File: config.mk
export PLATFORM = ihp-sg13g2
export DESIGN_NAME = clock_mode_control
export DESIGN_NICKNAME = d
export VERILOG_FILES = /design/src/rtl/clock_mode_control.sv
export SDC_FILE = /design/constraint.sdc
export NUM_CORES = 1
export LEC_CHECK = 0
export ABC_AREA = 1
export BUFFER_PORTS_ARGS = -buffer_cell sg13g2_buf_2
export CELL_PAD_IN_SITES_DETAIL_PLACEMENT = 2
export CELL_PAD_IN_SITES_GLOBAL_PLACEMENT = 2
export CORE_AREA = 30 30 93 96
export CTS_CLUSTER_DIAMETER = 30
export DETAILED_ROUTE_END_ITERATION = 16
export DIE_AREA = 0 0 123 126
export GPL_TIMING_DRIVEN = 0
export PLACE_DENSITY = 0.41
export RECOVER_POWER = 25
export SETUP_SLACK_MARGIN = 0.15
export SLEW_MARGIN = 25
export SYNTH_ARGS = -nofsm -noshare
export SYNTH_HDL_FRONTEND = slang
export SYNTH_SLANG_ARGS = --single-unit
File: constraint.sdc
create_clock -name i_Clock -period 0.8 [get_ports i_Clock]
set_clock_uncertainty 0.05 [all_clocks]
set_input_delay 0.04 -clock i_Clock [delete_from_list [all_inputs] [get_ports i_Clock]]
set_output_delay 0.04 -clock i_Clock [all_outputs]
set_load 0.005 [all_outputs]
File: src/rtl/clock_mode_control.sv
// clock_mode_control: switch-driven mode FSM for the clock (run, reset seconds, set minutes, set hours)
//   i_Clock                      system clock, rising edge
//   i_Reset_n                    asynchronous active-low reset, returns to IDLE
//   i_Switch                     mode switch level, already synchronous
//   o_Counters_Reset             clear request to the seconds counter
//   o_Counters_Enable_Increment  manual-increment enable for the counter being set
//   o_Counters_Enable_Count      count enables {hours, minutes, seconds}
//   o_Display_Enable_Digits      digit-group highlight {hours, minutes}
//   o_Display_Enable_Dot         seconds dot/colon enable
module clock_mode_control (
  input  logic       i_Clock,
  input  logic       i_Reset_n,
  input  logic       i_Switch,
  output logic       o_Counters_Reset,
  output logic       o_Counters_Enable_Increment,
  output logic [2:0] o_Counters_Enable_Count,
  output logic [1:0] o_Display_Enable_Digits,
  output logic       o_Display_Enable_Dot
);
  typedef enum logic [1:0] {
    IDLE      = 2'b00,
    RESET_SEC = 2'b01,
    SET_MIN   = 2'b10,
    SET_HOUR  = 2'b11
  } state_e;
  state_e state_q, state_d;
  logic [7:0] dec;
  // Even states advance on a pressed switch, odd states on a released one;
  // the 2-bit increment wraps SET_HOUR back to IDLE.
  always_comb begin
    state_d = (i_Switch ^ state_q[0]) ? state_e'(state_q + 2'd1) : state_q;
  end
  always_ff @(posedge i_Clock or negedge i_Reset_n) begin
    if (!i_Reset_n) state_q <= IDLE;
    else            state_q <= state_d;
  end
  // Moore decode: {reset, increment, count[2:0], digits[1:0], dot}
  always_comb begin
    case (state_q)
      RESET_SEC: dec = 8'b1_0_000_00_0;
      SET_MIN:   dec = 8'b0_1_010_01_0;
      SET_HOUR:  dec = 8'b0_1_100_10_0;
      default:   dec = 8'b0_0_111_00_1;
    endcase
  end
  assign {o_Counters_Reset, o_Counters_Enable_Increment, o_Counters_Enable_Count,
          o_Display_Enable_Digits, o_Display_Enable_Dot} = dec;
endmodule

After elaboration in Yosys (flattened, before gate mapping) --
Index checks and enable logic that the tools add are counted.
Word-level totals: flip-flop bits (word level) 2, input port bits 3, output and inout port bits 8, logic and storage cells 7
Operators by class: $add $sub $neg 1, equality and inequality tests 3, muxes and demuxes 1, bitwise operators 1
Operator list (count):
- $pmux 8 s3 | 1
- $eq 2x2->1 const B | 2
- $add 2x1->2 const B | 1
- $eq 2x1->1 const B | 1
- $xor 1x1->1 | 1

Depth between registers and ports, before layout --
Gate-level depths: netlist (run 1).
depth after elaboration 2, depth in mapped cells 4, depth with buffers taken out 4

Worst setup path before layout (run 1) --
OpenSTA, ideal clock, no wires.
kind reg-to-reg, start point reg state_q[1], end point reg state_q[1], setup time 0.117 ns, arrival 0.400 ns, required time 0.633 ns, setup slack 0.232 ns, cell stages (with the launch flop) 5, path buffers 0, period minus slack after synthesis 0.568 ns, cells stage by stage dfrbpq_1 inv_4 nand2_2 nand3_1 nand2_1
Between the ends: word-level cells in the longest chain between the ends 1
RTL lines:
- start, declared | line 26 | state_e state_q, state_d;
- start signal, assigned | line 35 | else state_q <= state_d;
- $add 2x1->2 | line 31 | state_d = (i_Switch ^ state_q[0]) ? state_e'(state_q + 2'd1) : state_q;
No other way between the ends. A chain may end at the register's enable or synchronous reset.

Worst setup path after layout (run 1) --
start point reg state_q[1], end point out o_Counters_Enable_Count[0]
Between the ends: word-level cells in the longest chain between the ends 2, elaborated cells on any way between the ends 4, those cells by class eq/ne (3); mux (1)
RTL lines:
- $eq 2x2->1 or $eq 2x1->1 (tied branches) | line 39 | case (state_q)
- $pmux 8 s3 * | line 39
- end, declared | line 16 | output logic [2:0] o_Counters_Enable_Count,
Every way passes the cells marked *; elsewhere a longest branch is shown, timed or not.

==> flow_summary.json, run 1 <==
{
  "crit_path_cell_trace": "inv_4 > nand2_2 > inv_2 > buf_1 > buf_2",
  "finalMaxSlewViolations": 0,
  "critPathKind": "reg -> out",
  "tns_ns": 0,
  "whs_path_depth": 2,
  "grt_pass1_wl_um": 1300,
  "slowest_delay_ns": 0.20,
  "drtIter0Drc": 4,
  "required_ns": 0.71,
  "syn2layout_area_growth_pct": 81.7,
  "grt_max_degree": 5,
  "synth.net_count": 20,
  "cap_violations": 0,
  "grt_usage_pct": 0.947,
  "n_tap_cell": 0,
  "synthTopCellsByCount": "3 x inv_1, 3 x nand2_1",
  "core-area_sq_um": 4010,
  "cpMaxStageDelayCell": "dfrbpq_2",
  "cts_tree": "done",
  "crit_family": "flip-flops",
  "cts_buffers": 3,
  "power.density_nw_per_um2": 892,
  "dieArea_sq_um": 15500,
  "yosys.area.top_type_share_pct": 45.0,
  "wire_per_inst_um": 23.8,
  "cp_max_fo": 4,
  "cts_sinks": 2,
  "status": "complete, no violations",
  "antenna_left": 0,
  "r2r_start": "state_q[0]",
  "fin_crit_sh_pct": 84.1,
  "finalHoldViolCount": 0,
  "netlist-cell-type-count": 8,
  "vias": 153,
  "worst_pin_slew_ns": 0.0627,
  "synth_top_flop_cell": "dfrbpq_1",
  "via_per_inst": 4.14,
  "insertion_delay_ns": 0.13,
  "cts_root_buffer": "buf_2",
  "gp_congestion": 0.491,
  "fmax_ghz": 1.49,
  "diodes": 0,
  "r2r_cells": 5,
  "rows": 17,
  "fin_cells": 37,
  "holdCritStartpoint": "i_Switch",
  "placed_area_sq_um": 308,
  "power_mw": 0.353,
  "grt_setup_unrepaired": "true",
  "fanout_violations": 0,
  "antenna_found_initial": 0,
  "crit_path_end_kind": "primary output",
  "hold_class": "in -> reg",
  "synth-seq-area-share_pct": 45.0,
  "fp.dieH_um": 126,
  "start_util_pct": 5.43,
  "first_pass_iters": 2,
  "total_leakage_power_nw": 225,
  "drt_wl_total_um": 879,
  "cts_hold_buf": 0,
  "first_global_vias": 197,
  "num_io_pins": 11,
  "critPathArrivalTime_ns": 0.58,
  "peakVddDrop_mv": 5.78,
  "synthTopCellsByArea": "dfrbpq_1 45%, inv_4 10%, nand2_1 10%",
  "largest_register_ffs": 2,
  "die_width_um": 123,
  "final_nets": 42,
  "syn_avg_cell_area_sq_um": 12.8,
  "netlist_area_sq_um": 218,
  "layout-drive-gt1-share_pct": 56.8,
  "setup.worst_path.start_class": "flip-flop",
  "clk_pin_slew_ns": 0.02,
  "fin_area_sq_um": 396,
  "htree_levels": 1,
  "drc_errors": 0,
  "critical_path_buf_inv_count": 4,
  "setup_viol": 0,
  "syn_inst": 17,
  "period_needed_ns": 0.673,
  "cp.depth": 5,
  "top_regs": "state_q x2",
  "yosys.area.top_type": "dfrbpq_1",
  "cp-startpoint": "state_q[1]",
  "gr-total-overflow": 0,
  "num-fill-cells": 324,
  "clockBufferDepth": 2,
  "yosys_register_bits": 2,
  "regMostFlops": "state_q",
  "portBuffers": 10,
  "relSlewSlack_pct": 97.5,
  "placedCellCount": 27,
  "yosys_warnings": 1
}
-- power by group --
group / internal (mW) / switching (mW)
Combinational: 0.0466 / 0.0391
Clock: 0.0727 / 0.0379
Sequential: 0.148 / 0.00837
Total: 0.267 / 0.0854
-- worst register-to-register path: stages, from the launching register on --
cell and delay [ns]:
dfrbpq_2 0.20, buf_2 0.08, nand2_2 0.05, buf_1 0.07
nand3_1 0.04, nand2_1 0.04
-- layout by cell type, fill, tap and decap left out, drive strengths merged --
cell type / instances
inv: 5
buf: 22
dfrbpq: 2
nand3: 1
nand2: 5
nor2: 2
-- layer usage --
layer,vias to the layer above,GRT usage [%],routed length [um]
Metal5,-,0,0
Metal4,0,0,0
Metal3,0,1.37,410
Metal2,66,2.57,469
Metal1,87,-,-
-- through the flow --
stage	setup WS (ns)	hold WS, ns	util [%]
6_report	0.127	0.0267	9.86
5_1_grt	0.0681	0.0343	9.86
4_1_cts	0.113	0.0211	9.77
3_5_place_dp	0.177	0.158	7.69
3_3_place_gp	0.171	0.156	7.69
2_1_floorplan	0.232	0.0729	-
-- what timing repair did --
| item | 4_1_cts | 5_1_grt |
|---|---|---|
| gates resized for setup | 3 | 3 |
| endpoints found under the setup margin | 5 | 7 |
| hold endpoints to repair | 0 | 0 |
| pin swaps | 1 | 1 |
| setup buffers | 7 | 0 |
-- layout make-up --
type	count	area [sq um]	share of cell area, %
sequential	2	102	25.7
multi-input combinational	8	70.8	17.9
timing repair buffer	17	142	35.8
inverter	5	39.9	10.1
buffer	2	14.5	3.67
clock buffer	3	27.2	6.88
-- worst paths after layout --
check                                              to  slack, ns
max in group asynchronous                  state_q[0]       0.63
min in group asynchronous                  state_q[1]       0.04
max                        o_Counters_Enable_Count[0]       0.13
min reg2reg                                state_q[1]       0.35
max reg2reg                                state_q[1]       0.15
min                                        state_q[0]       0.03
-- cell families after synthesis --
kind of cell / after synthesis / synth area share (%)
AND/OR/NAND/NOR: 8 / 30.8
buffers and inverters: 7 / 24.2
flip-flops: 2 / 45.0
(Power assumes the default switching activity.)
==> run 2, diff against run 1 <==
ABC_AREA = 0   (was 1)
PLACE_DENSITY = 0.39   (was 0.41)
==> flow_summary.json, run 2 <==
{
  "status": "complete, no violations",
  "final_cell_mix": "11 x buf_1, 11 x buf_2, 2 x nor2b_2, 2 x nor2_2, 2 x dfrbpq_2",
  "cts_buffers": 3,
  "gp_congestion": 0.518,
  "netlist-cell-type-count": 8,
  "via_per_inst": 4.50,
  "diodes": 0,
  "cts_tree": "done",
  "top_regs": "state_q x2",
  "syn_avg_cell_area_sq_um": 15.9,
  "finalHoldViolCount": 0,
  "gr-total-overflow": 0,
  "place.detailed.hpwl_um": 678,
  "cts_root_buffer": "buf_2",
  "antenna_found_initial": 0,
  "grt_usage_pct": 0.973,
  "synthTopCellsByArea": "dfrbpq_1 51%, nor2b_2 13%, buf_1 7.6%",
  "setup.worst_path.start_class": "flip-flop",
  "insertion_delay_ns": 0.13,
  "grt_max_degree": 7,
  "yosys_register_bits": 2,
  "first_global_vias": 171,
  "fanout_violations": 0,
  "fmax_ghz": 1.48,
  "drtIter0Drc": 7,
  "synth-seq-area-share_pct": 51.4,
  "critPathKind": "reg -> out",
  "hold_class": "in -> reg",
  "core-area_sq_um": 4010,
  "portBuffers": 10,
  "setup_viol": 0,
  "peakVddDrop_mv": 3.51,
  "yosys.area.top_type": "dfrbpq_1",
  "n_tap_cell": 0,
  "total_leakage_power_nw": 226,
  "dieArea_sq_um": 15500,
  "syn_inst": 12,
  "cts_hold_buf": 0,
  "clockBufferDepth": 2,
  "drc_errors": 0,
  "layout-drive-gt1-share_pct": 53.1,
  "grt_pass1_wl_um": 1350,
  "rows": 17,
  "cap_violations": 0,
  "period_needed_ns": 0.676,
  "finalMaxSlewViolations": 0,
  "worst_pin_slew_ns": 0.0715,
  "final_nets": 37,
  "synth.net_count": 15,
  "fin_area_sq_um": 367,
  "power_mw": 0.542,
  "num-fill-cells": 323,
  "crit_path_end_kind": "primary output",
  "synthTopCellsByCount": "2 x buf_1, 2 x dfrbpq_1, 2 x nor2_1, 2 x nor2b_2",
  "power.density_nw_per_um2": 1480,
  "yosys_warnings": 1,
  "die_width_um": 123,
  "cp_max_fo": 5,
  "critPathArrivalTime_ns": 0.59,
  "cts_sinks": 2,
  "first_pass_iters": 2,
  "syn2layout_area_growth_pct": 92.4,
  "placed_area_sq_um": 281,
  "num_io_pins": 11,
  "vias": 144,
  "drt_wl_total_um": 945,
  "tns_ns": 0,
  "netlist_area_sq_um": 191,
  "clk_pin_slew_ns": 0.02,
  "start_util_pct": 4.75,
  "htree_levels": 1,
  "relSlewSlack_pct": 97.1,
  "regMostFlops": "state_q",
  "antenna_left": 0,
  "wire_per_inst_um": 29.5,
  "synth_top_flop_cell": "dfrbpq_1",
  "fin_crit_sh_pct": 84.5,
  "required_ns": 0.71,
  "yosys.area.top_type_share_pct": 51.4,
  "fp.dieH_um": 126,
  "largest_register_ffs": 2,
  "grt_setup_unrepaired": "true"
}
run 2: stage by stage:
step                hold WS (ns)  util (%)  cells  setup WS (ns)
global placement           0.145      7.01     22          0.193
floorplan                 0.0729         -     12          0.257
detailed placement         0.146      7.01     22          0.193
global route              0.0168      9.14     32         0.0696
CTS                       0.0105      9.14     32          0.119
finish                    0.0128      9.14     32          0.124
run 2: layout make-up:
type                       instances  area (sq um)  share of cell area [%]
buffer                             2          14.5                    3.96
clock buffer                       3          27.2                    7.43
inverter                           1          5.44                    1.49
multi-input combinational          7          79.8                    21.8
sequential                         2           102                    27.7
timing repair buffer              17           138                    37.6
run 2: critical path, cell delays in order, from the launching register on:
cell,delay (ns)
dfrbpq_2,0.20
buf_1,0.09
and2_1,0.09
buf_2,0.07
run 2: power breakdown:
| part | switching (mW) | internal, mW |
|---|---|---|
| combinational | 0.100 | 0.137 |
| clock | 0.0336 | 0.0726 |
| sequential | 0.0214 | 0.177 |
| total | 0.155 | 0.386 |
run 2: logic make-up (layout without fill, tap and decap cells):
| group | count (synthesis) | after routing | synth area share, % |
|---|---|---|---|
| simple gates | 6 | 6 | 30.5 |
| buf+inv | 3 | 23 | 10.5 |
| flops | 2 | 2 | 51.4 |
| xor+xnor | 1 | 1 | 7.62 |
run 2: layer usage:
layer / global-route usage [%] / up-vias / part of all wire [%] / routed length [um]
Metal1: - / 75 / - / -
Metal2: 1.43 / 69 / 37 / 351
Metal4: 0 / 0 / 0 / 0
Metal5: 0 / - / 0 / 0
Metal3: 2.32 / 0 / 63 / 594
run 2: final timing paths:
| check | start | endpoint | slack, ns | cells past startpoint |
|---|---|---|---|---|
| setup / recovery | state_q[1] | o_Display_Enable_Digits[1] | 0.12 | 3 |
| hold / removal | i_Switch | state_q[0] | 0.01 | 2 |
| setup reg to reg | state_q[0] | state_q[1] | 0.18 | 3 |
| hold reg to reg | state_q[1] | state_q[1] | 0.33 | 2 |
| max in group asynchronous | i_Reset_n | state_q[0] | 0.62 | 1 |
| min in group asynchronous | i_Reset_n | state_q[1] | 0.05 | 1 |
run 2: what timing repair did:
item | 4_1_cts | 5_1_grt
setup buffers | 7 | 0
gates resized for setup | 3 | 1
pin swaps | 1 | 0
setup endpoints to repair | 6 | 8
